### src/rtl/elevator_lift_if.sv
// Request/status bundle between the button decode, the lift controller and
// the floor display / motor / door actuators.
interface elevator_lift_if;
  logic [2:0] req;
  logic [1:0] current_floor;
  logic       door_open;
  logic       moving;

  modport master (output req, input current_floor, door_open, moving);
  modport slave  (input req, output current_floor, door_open, moving);
endinterface

### src/rtl/elevator_lift.sv
// Three-floor elevator controller: latches floor requests, hops one floor per
// TRAVEL_CYCLES using a keep-direction (SCAN) policy and holds the door open
// for DOOR_CYCLES at each requested floor.
module elevator_lift #(
  parameter int TRAVEL_CYCLES = 2,
  parameter int DOOR_CYCLES   = 3
) (
  input  logic            clk,
  input  logic            reset,
  elevator_lift_if.slave  bus
);

  localparam int TW = (TRAVEL_CYCLES > 1) ? $clog2(TRAVEL_CYCLES) : 1;
  localparam int DW = (DOOR_CYCLES   > 1) ? $clog2(DOOR_CYCLES)   : 1;
  localparam logic [TW-1:0] T_LAST = TW'(TRAVEL_CYCLES - 1);
  localparam logic [DW-1:0] D_LAST = DW'(DOOR_CYCLES - 1);

  localparam logic [1:0] IDLE      = 2'd0;
  localparam logic [1:0] MOVE_UP   = 2'd1;
  localparam logic [1:0] MOVE_DOWN = 2'd2;
  localparam logic [1:0] DOOR      = 2'd3;

  logic [1:0]    state;
  logic [2:0]    pending;
  logic          dir_up;
  logic [TW-1:0] tcnt;
  logic [DW-1:0] dcnt;
  logic [1:0]    floor_q;
  logic          door_q;
  logic          moving_q;

  logic [2:0]    pn;
  logic [1:0]    nf;
  logic [2:0]    cur_m, nf_m;
  logic          cur_hit, any_above, any_below;
  logic          nf_hit, nf_beyond;

  // One-hot mask of a floor.
  function automatic logic [2:0] fmask(input logic [1:0] f);
    case (f)
      2'd0:    fmask = 3'b001;
      2'd1:    fmask = 3'b010;
      2'd2:    fmask = 3'b100;
      default: fmask = 3'b000;
    endcase
  endfunction

  // Floors strictly above f.
  function automatic logic [2:0] above_m(input logic [1:0] f);
    case (f)
      2'd0:    above_m = 3'b110;
      2'd1:    above_m = 3'b100;
      default: above_m = 3'b000;
    endcase
  endfunction

  // Floors strictly below f.
  function automatic logic [2:0] below_m(input logic [1:0] f);
    case (f)
      2'd1:    below_m = 3'b001;
      2'd2:    below_m = 3'b011;
      default: below_m = 3'b000;
    endcase
  endfunction

  // Requests seen this edge plus the floor the current hop lands on.
  always_comb begin
    pn = pending | bus.req;
    nf = floor_q;
    if (state == MOVE_UP && floor_q != 2'd2)
      nf = floor_q + 2'd1;
    else if (state == MOVE_DOWN && floor_q != 2'd0)
      nf = floor_q - 2'd1;
    cur_m     = fmask(floor_q);
    nf_m      = fmask(nf);
    cur_hit   = |(pn & cur_m);
    any_above = |(pn & above_m(floor_q));
    any_below = |(pn & below_m(floor_q));
    nf_hit    = |(pn & nf_m);
    nf_beyond = (state == MOVE_UP) ? |(pn & above_m(nf)) : |(pn & below_m(nf));
  end

  // Controller state, request latch, hop/dwell counters and registered outputs.
  always_ff @(posedge clk or negedge reset) begin
    if (!reset) begin
      state    <= IDLE;
      pending  <= 3'b000;
      dir_up   <= 1'b1;
      tcnt     <= '0;
      dcnt     <= '0;
      floor_q  <= 2'd0;
      door_q   <= 1'b0;
      moving_q <= 1'b0;
    end else begin
      pending <= pn;
      case (state)
        IDLE: begin
          if (cur_hit) begin
            state   <= DOOR;
            door_q  <= 1'b1;
            dcnt    <= '0;
            pending <= pn & ~cur_m;
          end else if (any_above && (dir_up || !any_below)) begin
            state    <= MOVE_UP;
            dir_up   <= 1'b1;
            moving_q <= 1'b1;
            tcnt     <= '0;
          end else if (any_below) begin
            state    <= MOVE_DOWN;
            dir_up   <= 1'b0;
            moving_q <= 1'b1;
            tcnt     <= '0;
          end
        end
        MOVE_UP, MOVE_DOWN: begin
          if (tcnt == T_LAST) begin
            floor_q <= nf;
            tcnt    <= '0;
            if (nf_hit) begin
              state    <= DOOR;
              moving_q <= 1'b0;
              door_q   <= 1'b1;
              dcnt     <= '0;
              pending  <= pn & ~nf_m;
            end else if (!nf_beyond) begin
              // Nothing further this way: settle and let IDLE pick a direction.
              state    <= IDLE;
              moving_q <= 1'b0;
            end
          end else begin
            tcnt <= tcnt + 1'b1;
          end
        end
        DOOR: begin
          // A press for this floor while open extends the dwell, never re-queues.
          pending <= pn & ~cur_m;
          if (|(bus.req & cur_m)) begin
            dcnt <= '0;
          end else if (dcnt == D_LAST) begin
            state  <= IDLE;
            door_q <= 1'b0;
          end else begin
            dcnt <= dcnt + 1'b1;
          end
        end
        default: state <= IDLE;
      endcase
    end
  end

  assign bus.current_floor = floor_q;
  assign bus.door_open     = door_q;
  assign bus.moving        = moving_q;

endmodule

### src/flat_wrapper.sv
// flat-port wrapper written by rule: the top's interface ports become plain ports
module elevator_lift_flat 
#(
  parameter int TRAVEL_CYCLES = 2,
  parameter int DOOR_CYCLES   = 3
)
  (clk, reset, bus_req, bus_current_floor, bus_door_open, bus_moving);
  elevator_lift_if bus_i ();
  input  logic clk;
  input  logic reset;
  input wire logic [$bits(bus_i.req)-1:0] bus_req;
  output wire logic [$bits(bus_i.current_floor)-1:0] bus_current_floor;
  output wire logic [$bits(bus_i.door_open)-1:0] bus_door_open;
  output wire logic [$bits(bus_i.moving)-1:0] bus_moving;
  assign bus_i.req = bus_req;
  assign bus_current_floor = bus_i.current_floor;
  assign bus_door_open = bus_i.door_open;
  assign bus_moving = bus_i.moving;
  elevator_lift #(.TRAVEL_CYCLES(TRAVEL_CYCLES), .DOOR_CYCLES(DOOR_CYCLES)) u_core (.clk(clk), .reset(reset), .bus(bus_i));
endmodule
### config.mk
export PLATFORM = asap7
export DESIGN_NAME = elevator_lift_flat
export DESIGN_NICKNAME = d
export VERILOG_FILES = /design/src/rtl/elevator_lift_if.sv /design/src/rtl/elevator_lift.sv /design/src/flat_wrapper.sv
export SDC_FILE = /design/constraint.sdc
export NUM_CORES = 1
export LEC_CHECK = 0
export BUFFER_PORTS_ARGS = -buffer_cell BUFx2_ASAP7_75t_R
export CELL_PAD_IN_SITES_DETAIL_PLACEMENT = 0
export CELL_PAD_IN_SITES_GLOBAL_PLACEMENT = 1
export CORE_ASPECT_RATIO = 1.25
export CORE_MARGIN = 1
export CORE_UTILIZATION = 48
export CORNER = BC
export DETAILED_ROUTE_END_ITERATION = 10
export HOLD_SLACK_MARGIN = 15.0
export PLACE_DENSITY_LB_ADDON = 0.12
export SLEW_MARGIN = 20
export SYNTH_ARGS = -nofsm -noshare
export SYNTH_HDL_FRONTEND = slang
export SYNTH_SLANG_ARGS = --single-unit
export TNS_END_PERCENT = 100
### constraint.sdc
# times in ps, capacitances in fF
create_clock -name clk -period 260 [get_ports clk]
set_input_delay 0 -clock clk [delete_from_list [all_inputs] [get_ports clk]]
set_output_delay 0 -clock clk [all_outputs]
set_load 0.5 [all_outputs]
# Yosys cells after proc, flatten, opt, wreduce, memory -nomap -nowiden
# Cells that the tools add are included.
# classes
bitwise,13
reduce_logical,26
n_addsub,4
n_mux,47
eq_ne,19
# ops
op,n
$mux W2,15
$pmux W3 S3,3
$and A3 B3 Y3,7
$reduce_or A3 Y1,7
$mux W1,17
$reduce_and A5 Y1,3
$pmux W2 S3,2
$pmux W3 S2,2
$eq A2 B2 Y1 const B,5
$mux W3,3
$ne A2 B1 Y1 const B,4
$pmux W2 S2,2
$and A3 B2 Y3,2
$eq A2 B1 Y1 const B,3
$logic_not A2 Y1,3
$ne A2 B2 Y1 const B,3
$ne A3 B2 Y1 const B,2
$not A3 Y3,2
$reduce_and A3 Y1,2
$reduce_bool A2 Y1,3
$add A2 B1 Y2 const B,2
$ne A4 B1 Y1 const B,1
$pmux W1 S2,2
$reduce_and A4 Y1,1
11 further kinds,13
# totals
word_cells,117
output_inout_bits,4
regBits,13

# Longest topological paths before layout
# Gate-level depths: netlist of the first run.
# logic_depth
depth_word,13
depth_mapped,9

# Worst setup path after synthesis of the first run
# OpenSTA, ideal clock, no wires.
# synth_path
path_kind,register to register
startpoint,reg u_core.state[1]
endpoint,reg u_core.dcnt[0]
setup_slack_ps,53.4
path_stages_with_launch,9
arrival_ps,191.8
setup_ps,14.7
synth_period_minus_slack_ps,206.6
cell_sequence,DFFASRHQNx1 -> BUFx4f -> OA211x2 -> AO31x2 -> OR3x1 -> AND4x1 -> OR3x1 -> NAND2x1 -> AO21x1
# synth_between
elab_chain_cells,10
# synth_lines
item,line,text
start: declaration,elevator_lift.sv:23,logic [1:0] state;
start signal: assignment,elevator_lift.sv:86,state <= IDLE;
start signal: assignment,elevator_lift.sv:99,state <= DOOR;
start signal: assignment,elevator_lift.sv:104,state <= MOVE_UP;
$eq A2 B2 Y1,"elevator_lift.sv:72, elevator_lift.sv:96",
$logic_and A1 B1 Y1,elevator_lift.sv:72,else if (state == MOVE_DOWN && floor_q != 2'd0)
$mux W2,elevator_lift.sv:72,
$mux W2,elevator_lift.sv:70,if (state == MOVE_UP && floor_q != 2'd2)
$eq A2 B2 Y1 (tied with other cells),elevator_lift.sv:40,case (f)
$pmux W3 S3,elevator_lift.sv:40,
$and A3 B3 Y3,elevator_lift.sv:79,nf_hit = |(pn & nf_m);
$reduce_or A3 Y1,elevator_lift.sv:79,
$ne A2 B1 Y1 (no source line),-,
$reduce_and A4 Y1 (no source line),-,
end signal: assignment,elevator_lift.sv:143,dcnt <= dcnt + 1'b1;
end: declaration,elevator_lift.sv:27,logic [DW-1:0] dcnt;
# Several ways; a longest one is shown, not always the timed one.
# A chain may end at the register's enable or synchronous reset.

# Worst setup path in the final report of the first run
# Same ends and word-level chain as after synthesis.

==> run metrics, run 1 <==
num ports 9; Initial DRC Count 18; Max VDD drop 0.0123 V; post-synthesis xor/xnor area fraction less than 1%; part of the Yosys area used for sequential elements a little over a quarter; routed wire length roughly 370 um; setup TNS 0 ps; Vias/cell between 6 and 7; post-synthesis compound-gate area fraction 33.6%; Synth Flop Type DFFASRHQNx1; Mapped Avg Cell Area 0.122 um^2; filler cell count 239; Worst Clk Skew 2.49 ps; Die H 8.97 um; Routed Antenna Nets 0; RSZ-0062 raised after global routing no; number of synthesized register bits 13; fraction of registers with async set/reset 100%; largest family of logic cells by synthesized area compound AO/OA/AOI/OAI gates; synth warn 1; diode count 0; die width 7.57 um; CP arrival between 200 and 300 ps; # nets final roughly 190; worst hold slack ~15 ps; CTS sink cnt 13; initial core utilization around half; crit end category flip-flop; dpl hpwl 295 um; Post-route DRC 0; P_leak between 10 and 15 nW; Simple-Gate Fraction of Synth Area just under 30%; gr usage total under 10%; TritonCTS Buffers 3; Adder-Cell Fraction of Synth Area 0%; die area 67.9 um^2; CTS tree done; CP max FO 11; first-pass GRT wire length a little over 600 um; Syn Inst Count about 150; run status finished clean; core area 37.2 um^2; type of the worst min-delay path input pin to async pin; vias in the first global route ~1,400; Unique masters post-synth 30; via count around 1,500; pwr dens 42,100 nW/um^2; crit start category flip-flop; H-tree depth 1; Avg WL per Cell 1.59 um; CTS clk-pin slew, worst paths around 20 ps; Synth-to-Final Area Change 16.7%; number of setup violations in the final report 0; port buffer count 8; critical path class flip-flop to flip-flop; CP Data Required Time between 200 and 300 ps; CTS resizes 0; Worst-Margin Slew between 70 and 80 ps; total chip power between 0.9 and 1 mW; DRT Pass-1 Iters 2; placer congestion estimate 0.508; clk root buf BUFx2; final hold vios 0; layout cell share with drive strength beyond 1 31.9%; Max Clk Rate approximately 4200 MHz; gr ovfl total 0; Slew Viols, Final 0; largest net degree at the start of global routing 14; Clock Path Buffers 2; Max-slew headroom 76.6%; clock latency on the worst-skew pair between 30 and 40 ps; Tmin final ~240 ps; num rows 25; fin crit share between 90% and 100%; Mapped Area around 19 um^2; Max-Cap Viols 0
flip-flops by register name (all words and copies together) (netlist names):
signal                    flops
u_core.bus.door_open          1
u_core.dir_up                 1
u_core.pending                3
u_core.bus.current_floor      2
u_core.tcnt                   1
u_core.dcnt                   2
u_core.state                  2
u_core.bus.moving             1
cell usage in the layout (no fill, tap or decap), drive strengths merged:
cell type | netlist | routed
INV | 18 | 18
AO21 | 16 | 16
XNOR2 | 1 | 1
BUF | 10 | 27
AND2 | 9 | 9
NOR2 | 7 | 7
AND3 | 4 | 4
AO32 | 2 | 2
TIEHI | 1 | 13
OAI22 | 5 | 5
AO31 | 3 | 3
OR2 | 6 | 6
OA22 | 1 | 1
OA211 | 5 | 5
OA21 | 5 | 5
OR3 | 10 | 10
AND4 | 3 | 3
OAI21 | 6 | 6
AOI21 | 2 | 2
NAND2 | 11 | 11
AOI211 | 1 | 1
OR4 | 7 | 7
DFFASRHQN | 13 | 13
AO221 | 3 | 3
AOI221 | 2 | 2
NAND3 | 2 | 2
stage by stage:
stage          area, um^2  std cells  utilization, %  worst slack [ps]
3_3_place_gp         20.9        220            56.2              30.8
3_5_place_dp         20.9        220            56.2              28.2
6_report             21.8        232            58.5              22.5
4_1_cts              21.8        232            58.5              25.1
2_1_floorplan        19.2        165               -              53.4
5_1_grt              21.8        232            58.5              18.6
layout make-up:
cell class / count / area (um^2) / share of cell area (%)
flip-flops and latches: 13 / 4.93 / 22.7
well taps: 50 / 1.46 / 6.70
multi-input cells: 111 / 11.9 / 54.6
repair buffers: 23 / 1.84 / 8.45
clock buffers: 4 / 0.292 / 1.34
inverters: 18 / 0.802 / 3.69
tie cells: 13 / 0.569 / 2.61
Yosys cell counts (3+ instances only):
cell | instances | area, um^2
AND4x1 | 3 | 0.306
AO221x1 | 3 | 0.437
OA211x2 | 5 | 0.583
AND2x2 | 9 | 0.787
NOR2x1 | 7 | 0.612
INVx1 | 17 | 0.744
NAND2x1 | 11 | 0.962
AO31x2 | 3 | 0.700
AO21x1 | 16 | 1.40
OR2x2 | 6 | 0.525
OR3x1 | 10 | 0.875
OR4x1 | 7 | 0.714
OAI21x1 | 6 | 0.700
BUFx2 | 4 | 0.292
OAI22x1 | 5 | 0.729
OA21x2 | 5 | 0.510
DFFASRHQNx1 | 13 | 4.93
AND3x1 | 4 | 0.350
worst paths after layout:
kind                                       from              endpoint  slack, ps  depth (start not counted)
hold / removal                            reset     u_core.bus.moving         15                          5
hold reg to reg            u_core.bus.door_open  u_core.bus.door_open         39                          1
setup / recovery                u_core.state[1]        u_core.dcnt[0]         23                          7
min in group clk                     bus_req[0]     u_core.pending[0]         15                          5
setup reg to reg                u_core.state[1]        u_core.dcnt[0]         23                          7
max in group asynchronous                 reset         u_core.dir_up        216                          5
kinds of logic after synthesis:
logic type / count (synthesis)
AOI/OAI and AO/OA: 51
xor gates and xnor gates: 1
buffers and inverters: 28
DFF: 13
other: 1
and+or+nand+nor: 59
timing repair:
| item | CTS | global route |
|---|---|---|
| hold endpoints to repair | 16 | 0 |
| setup buffers | 0 | 0 |
| hold buffers | 8 | 0 |
worst max-delay path, stage by stage (launching register included):
cell and delay (ps):
DFFASRHQNx1 72, XNOR2x2 39, NOR2x1 16, OR3x1 27, AND4x1 15, OR3x1 24, NAND2x1 13, AO21x1 15
layer usage:
| layer | up-vias | routed length, um | track usage [%] |
|---|---|---|---|
| M6 | 0 | 0 | 0 |
| M5 | 0 | 4 | 1.44 |
| M4 | 7 | 23 | 1.33 |
| M3 | 65 | 212 | 16.4 |
| M7 | - | 0 | 0 |
| M2 | 814 | 129 | 14.1 |
| M1 | 590 | - | - |
power breakdown:
| group | internal, mW | leakage (nW) | switching [mW] |
|---|---|---|---|
| clock | 0.0205 | 0.174 | 0.0269 |
| combinational | 0.319 | 9.53 | 0.363 |
| sequential | 0.126 | 1.52 | 0.0603 |
Note: power is estimated with default switching activity, not from simulation.
==> run 2, diff against run 1 <==
--- a/config.mk
+++ b/config.mk
@@ -13,6 +13,7 @@
 export CORE_UTILIZATION = 48
 export CORNER = BC
 export DETAILED_ROUTE_END_ITERATION = 10
+export GPL_TIMING_DRIVEN = 0
 export HOLD_SLACK_MARGIN = 15.0
 export PLACE_DENSITY_LB_ADDON = 0.12
 export SLEW_MARGIN = 20
==> constraint.sdc (replaced) <==
# times in ps, capacitances in fF
create_clock -name clk -period 240 [get_ports clk]
set_input_delay 0 -clock clk [delete_from_list [all_inputs] [get_ports clk]]
set_output_delay 0 -clock clk [all_outputs]
set_load 0.5 [all_outputs]
==> run 2 against run 1 <==
Net effect:
- core utilization rose by 0.86 points
- largest power group unchanged
- global-route usage rose by 0.51 points
- sequential power down 10%
- clock power increased by 6.5%
- largest cell class unchanged
- count of clock-buffer cells in the layout unchanged
- maximum frequency increased by 6.1%
- first-iteration DRC count rose to 2.7 times the previous value
- die area unchanged
==> run metrics, run 2 (synthesized netlist as in run 1, its figures left out) <==
pre-CTS setup slack 20.6 ps (-7.62 ps); post-route setup slack 16.2 ps (-6.37 ps); die width 7.57 um (unchanged); largest net degree at the start of global routing 14 (unchanged); Reg2Reg Depth 8 (+1); run status finished clean; FF-to-FF End u_core.dcnt[0]; Area after DPL 21.2 um^2 (+1.5%); critical path class flip-flop to flip-flop; gr usage total 7.51% (+0.51 points); P_leak 11.4 nW (+1.6%); RSZ-0062 raised after global routing no; Max VDD drop 0.0173 V (+41%); Clk network pwr share 5.0% (-0.2 points); CTS resizes 0 (unchanged); die area 67.9 um^2 (unchanged); sequential cell area 4.93 um^2 (unchanged); first-pass GRT wire length 645 um (+4.9%); crit end category flip-flop; Die H 8.97 um (unchanged); Switching Fraction 49.1% (about the same); Biggest register u_core.pending; Avg WL per Cell 1.69 um (+5.9%); num rows 25 (unchanged); CTS sink cnt 13 (unchanged); R2R Setup Slk 16 ps (-6 ps); clock latency on the worst-skew pair 32 ps (about the same); CTS tree done; Synth-to-Final Area Change 18.5%; leading cell type in the layout, fill and taps excluded BUFx2; Worst-Margin Slew 43.5 ps (-31.3 ps); Vias/cell 6.51 (+2.3%); Initial DRC Count 49 (+31); port buffer count 8 (unchanged); Post-route DRC 0 (unchanged); initial core utilization 50.1% (unchanged); most frequent cells in the layout BUFx2 (24), INVx1 (17), AO21x1 (16); Routed Antenna Nets 0 (unchanged); sw power 0.497 mW (+10%); multi-input logic area 11.9 um^2 (unchanged); fin crit share 93.3% (+1.9 points); # nets final 191 (+1.6%); Max-Cap Viols 0 (unchanged); CP arrival 244 ps (-12 ps); Slew Viols, Final 0 (unchanged); crit start category flip-flop; clk root buf BUFx2; Max Clk Rate 4470 MHz (+6.1%); core area 37.2 um^2 (unchanged); combinational share of power 78.5% (+4.0 points); Pint 0.514 mW (+11%); Tmin final 224 ps (-13.6 ps); TritonCTS Buffers 3 (unchanged); type of the worst min-delay path input pin to async pin; final hold vios 0 (unchanged); pwr dens 45,800 nW/um^2 (+8.9%); number of setup violations in the final report 0 (unchanged); Post-CTS Repair Setup Buffers 0 (unchanged); Worst Clk Skew 2.88 ps (+0.386 ps); layout cell share with drive strength beyond 1 33.0% (+1.1 points); sequential share of power 16.5% (-3.8 points); Max-slew headroom 86.4% (+9.8 points); routed wire length 397 um (+7.3%); CP Data Required Time 260 ps (-19 ps); via count 1,529 (+3.6%); filler cell count 232 (-2.9%); dpl hpwl 311 um (+5.3%); Largest register FFs 3 (unchanged); vias in the first global route 1,425 (+4.7%); setup TNS 0 ps (unchanged); CTS clk-pin slew, worst paths 19 ps (about the same); FF-to-FF Start u_core.state[1]; diode count 0 (unchanged); Clock Path Buffers 2 (unchanged); post-route cell area 22.1 um^2 (+1.5%); num ports 9 (unchanged); CP max FO 10 (-1); placer congestion estimate 0.507 (-0.16%); DRT Pass-1 Iters 2 (unchanged); gr ovfl total 0 (unchanged); H-tree depth 1 (unchanged)
run 2: layer usage:
metal	vias up	routed length [um]	global-route usage, %
M1	596	-	-
M2	861	137	15.1
M3	63	223	17.3
M4	9	27	1.39
M5	0	8	2.19
M6	0	0	0
M7	-	0	0
run 2: worst max path at each step:
stage                    startpoint              to  slack, ps  cells after the start
floorplan           u_core.state[1]  u_core.dcnt[0]         33                      8
global placement    u_core.state[1]  u_core.dcnt[0]         23                      8
detailed placement  u_core.state[1]  u_core.dcnt[0]         21                      8
CTS                 u_core.state[1]  u_core.dcnt[0]         18                      8
global route        u_core.state[1]  u_core.dcnt[0]         12                      8
finish              u_core.state[1]  u_core.dcnt[0]         16                      8
run 2: final cells by class:
type                       count  area share (%)
tap                           50            6.61
inverter                      18            3.63
tie                           13            2.58
multi-input combinational    111            53.8
clock buffer                   4            1.32
timing repair buffer          16            5.28
sequential                    13            22.3
buffer                        10            4.49
run 2: power by group through the flow:
stage               Sequential (mW)  Combinational (mW)  Clock, mW
global route                  0.170               0.820     0.0537
global placement              0.169               0.775          0
CTS                           0.167               0.788     0.0516
floorplan                     0.165               0.703          0
detailed placement            0.170               0.785          0
finish                        0.167               0.794     0.0505
run 2: what timing repair did:
item / CTS / global route
setup endpoints to repair: 0 / 0
hold buffers: 8 / 0
endpoints found under the hold margin: 16 / 0
run 2: critical path, cell delays in order, from the launching register on:
cell,delay (ps)
DFFASRHQNx1,47
BUFx4f,22
OA211x2,25
AO31x2,19
OR3x1,25
AND4x1,15
OR3x1,25
NAND2x1,15
AO21x1,16
run 2: per-stage QoR:
stage / hold WS [ps] / std cells / power, mW / utilization (%)
3_5_place_dp: 4.31 / 223 / 0.954 / 57.0
2_1_floorplan: -25.8 / 165 / 0.869 / -
4_1_cts: 15.9 / 235 / 1.01 / 59.4
3_3_place_gp: 4.35 / 223 / 0.944 / 57.0
5_1_grt: 17.1 / 235 / 1.04 / 59.4
6_report: 15.9 / 235 / 1.01 / 59.4
==> run 3, diff against run 2 <==
--- a/config.mk
+++ b/config.mk
@@ -5,6 +5,7 @@
 export SDC_FILE = /design/constraint.sdc
 export NUM_CORES = 1
 export LEC_CHECK = 0
+export ABC_AREA = 1
 export BUFFER_PORTS_ARGS = -buffer_cell BUFx2_ASAP7_75t_R
 export CELL_PAD_IN_SITES_DETAIL_PLACEMENT = 0
 export CELL_PAD_IN_SITES_GLOBAL_PLACEMENT = 1
@@ -15,6 +16,7 @@
 export DETAILED_ROUTE_END_ITERATION = 10
 export GPL_TIMING_DRIVEN = 0
 export HOLD_SLACK_MARGIN = 15.0
+export MAX_ROUTING_LAYER = M5
 export PLACE_DENSITY_LB_ADDON = 0.12
 export SLEW_MARGIN = 20
 export SYNTH_ARGS = -nofsm -noshare
==> run 3 against run 2 <==
Net effect:
- critical path depth is 1 higher
- routed wire length is 17% lower
- global-route usage is 1.3 points higher
==> run metrics, run 3 <==
top-count cell post-synth INVx1; fin crit share 96.2% (+2.9 points); Syn Inst Count 157 (+2.6%); Biggest register u_core.pending; Routed Antenna Nets 0 (unchanged); number of setup violations in the final report 0 (unchanged); routed wire length 331 um (-17%); crit start category flip-flop; num rows 25 (unchanged); final hold vios 0 (unchanged); Post-route DRC 0 (unchanged); gr ovfl total 0 (unchanged); DR WL M3 194 um (-13%); Avg WL per Cell 1.37 um (-19%); largest net degree at the start of global routing 14 (unchanged); CTS sink cnt 13 (unchanged); Worst Clk Skew 2.24 ps (-0.639 ps); TritonCTS Buffers 3 (unchanged); Worst-Margin Slew 54.3 ps (+10.8 ps); most frequent cells after synthesis INVx1 (25), NAND2x1 (24), OAI21x1 (16), NOR2x1 (14); Die H 9.00 um (+0.33%); first-pass GRT wire length 587 um (-9.0%); leading cell type in the layout, fill and taps excluded INVx1; run status finished clean; Slew Viols, Final 0 (unchanged); port buffer count 8 (unchanged); Mapped Area 18.8 um^2 (+0.86%); Top Metal Used M5; CP arrival 250 ps (+7 ps); M4 wire length 12 um (-56%); top cells by area, synth DFFASRHQNx1 (26%), NAND2x1 (11%), OAI21x1 (9.9%), AOI21x1 (8.1%), NOR2x1 (6.5%); top-area cell type share of the netlist area 26.2% (-0.23 points); number of synthesized register bits 13 (unchanged); RSZ-0062 raised after global routing no; layout cell share with drive strength beyond 1 30.7% (-2.2 points); type of the worst min-delay path input pin to async pin; synth warn 1 (unchanged); pre-CTS setup slack -3.03 ps (-23.6 ps); # nets final 198 (+3.7%); CP max FO 8 (-2); DRT M2 WL 117 um (-15%); Unique masters post-synth 26 (-13%); post-route setup slack 9.21 ps (-6.97 ps); CTS tree done; Vias/cell 5.49 (-16%); Mapped Avg Cell Area 0.120 um^2 (-1.7%); filler cell count 233 (+0.43%); clk root buf BUFx2; fraction of registers with async set/reset 100% (unchanged); placer congestion estimate 0.524 (+3.4%); gr usage total 8.77% (+1.3 points); Synth Flop Type DFFASRHQNx1; diode count 0 (unchanged); dpl hpwl 279 um (-10%); clock latency on the worst-skew pair 32 ps (about the same); Clock Path Buffers 2 (unchanged); core area 37.5 um^2 (+0.98%); Synth-to-Final Area Change 21.3%; Initial DRC Count 7 (-86%); DRT Pass-1 Iters 2 (unchanged); Max Clk Rate 4330 MHz (-3.0%); CP Data Required Time 260 ps (about the same); initial core utilization 50.1% (-0.058 points); post-route cell area 22.8 um^2 (+3.3%); biggest area consumer among synthesized cells DFFASRHQNx1; num ports 9 (unchanged); CTS resizes 0 (unchanged); via count 1,328 (-13%); die area 68.3 um^2 (+0.65%); CTS clk-pin slew, worst paths 20 ps (about the same); Largest register FFs 3 (unchanged); H-tree depth 1 (unchanged); Max-slew headroom 83.0% (-3.4 points); Tmin final 231 ps (+6.97 ps); critical path class flip-flop to flip-flop; vias in the first global route 1,326 (-6.9%); crit end category flip-flop; Area after DPL 21.4 um^2 (+0.76%); die width 7.60 um (+0.32%); part of the Yosys area used for sequential elements 26.2% (-0.23 points); Max-Cap Viols 0 (unchanged); most frequent cells in the layout INVx1 (25), NAND2x1 (24), BUFx2 (17)
## run 3: what timing repair did
action / 4_1_cts / 5_1_grt
hold buffers: 6 / 0
endpoints found under the setup margin: 4 / 6
endpoints found under the hold margin: 15 / 0
pin swaps: 0 / 1
setup buffers: 2 / 3
## run 3: critical path, cell delays in order (launching register included)
cell and delay (ps):
DFFASRHQNx1 53, BUFx3 22, AND2x2 22, NOR2x1 29
AND2x2 22, INVx1 14, AND2x2 24, NAND2x2 13
OAI21x1 9, NAND2x1 8
## run 3: layout make-up
cell class	count	area [um^2]	share of cell area [%]
inverter	31	1.60	7.03
tie	13	0.569	2.49
timing repair buffer	19	1.57	6.91
sequential	13	4.93	21.6
clock buffer	4	0.452	1.98
multi-input combinational	110	11.9	52.3
buffer	2	0.292	1.28
tap	50	1.46	6.39
## run 3: cell families after synthesis
family,synth area share [%]
DFF,26.2
AOI/OAI and AO/OA,25.5
buffers and inverters,10.1
and+or+nand+nor,35.3
other,0.233
xor gates and xnor gates,2.64
## run 3: layer usage
metal,up-vias,global-route usage (%)
M4,10,1.15
M5,0,2.00
M7,-,-
M3,35,15.9
M1,544,-
M6,0,-
M2,739,13.2
## run 3: path summary, 6_finish.rpt
path,start,endpoint,slack (ps),depth (start not counted)
min,reset,u_core.dcnt[0],15,5
max,u_core.state[1],u_core.dcnt[1],9,9
max reg2reg,u_core.state[1],u_core.dcnt[1],9,9
min in group clk,bus_req[1],u_core.pending[1],16,5
max in group asynchronous,reset,u_core.dir_up,199,5
min reg2reg,u_core.bus.moving,u_core.bus.moving,40,1
## run 3: stage by stage
stage          cells  utilization [%]  TNS (ps)  hold slack (ps)
2_1_floorplan    169                -         0            -25.8
3_3_place_gp     227             56.9    -0.308             4.52
3_5_place_dp     227             56.9     -4.50             4.60
4_1_cts          239             59.7         0             15.1
5_1_grt          242             60.7         0             16.6
6_report         242             60.7         0             15.2
Power of run 3 is not shown: default switching activity piles up to over one toggle a cycle in this logic, so the estimate is an artifact.
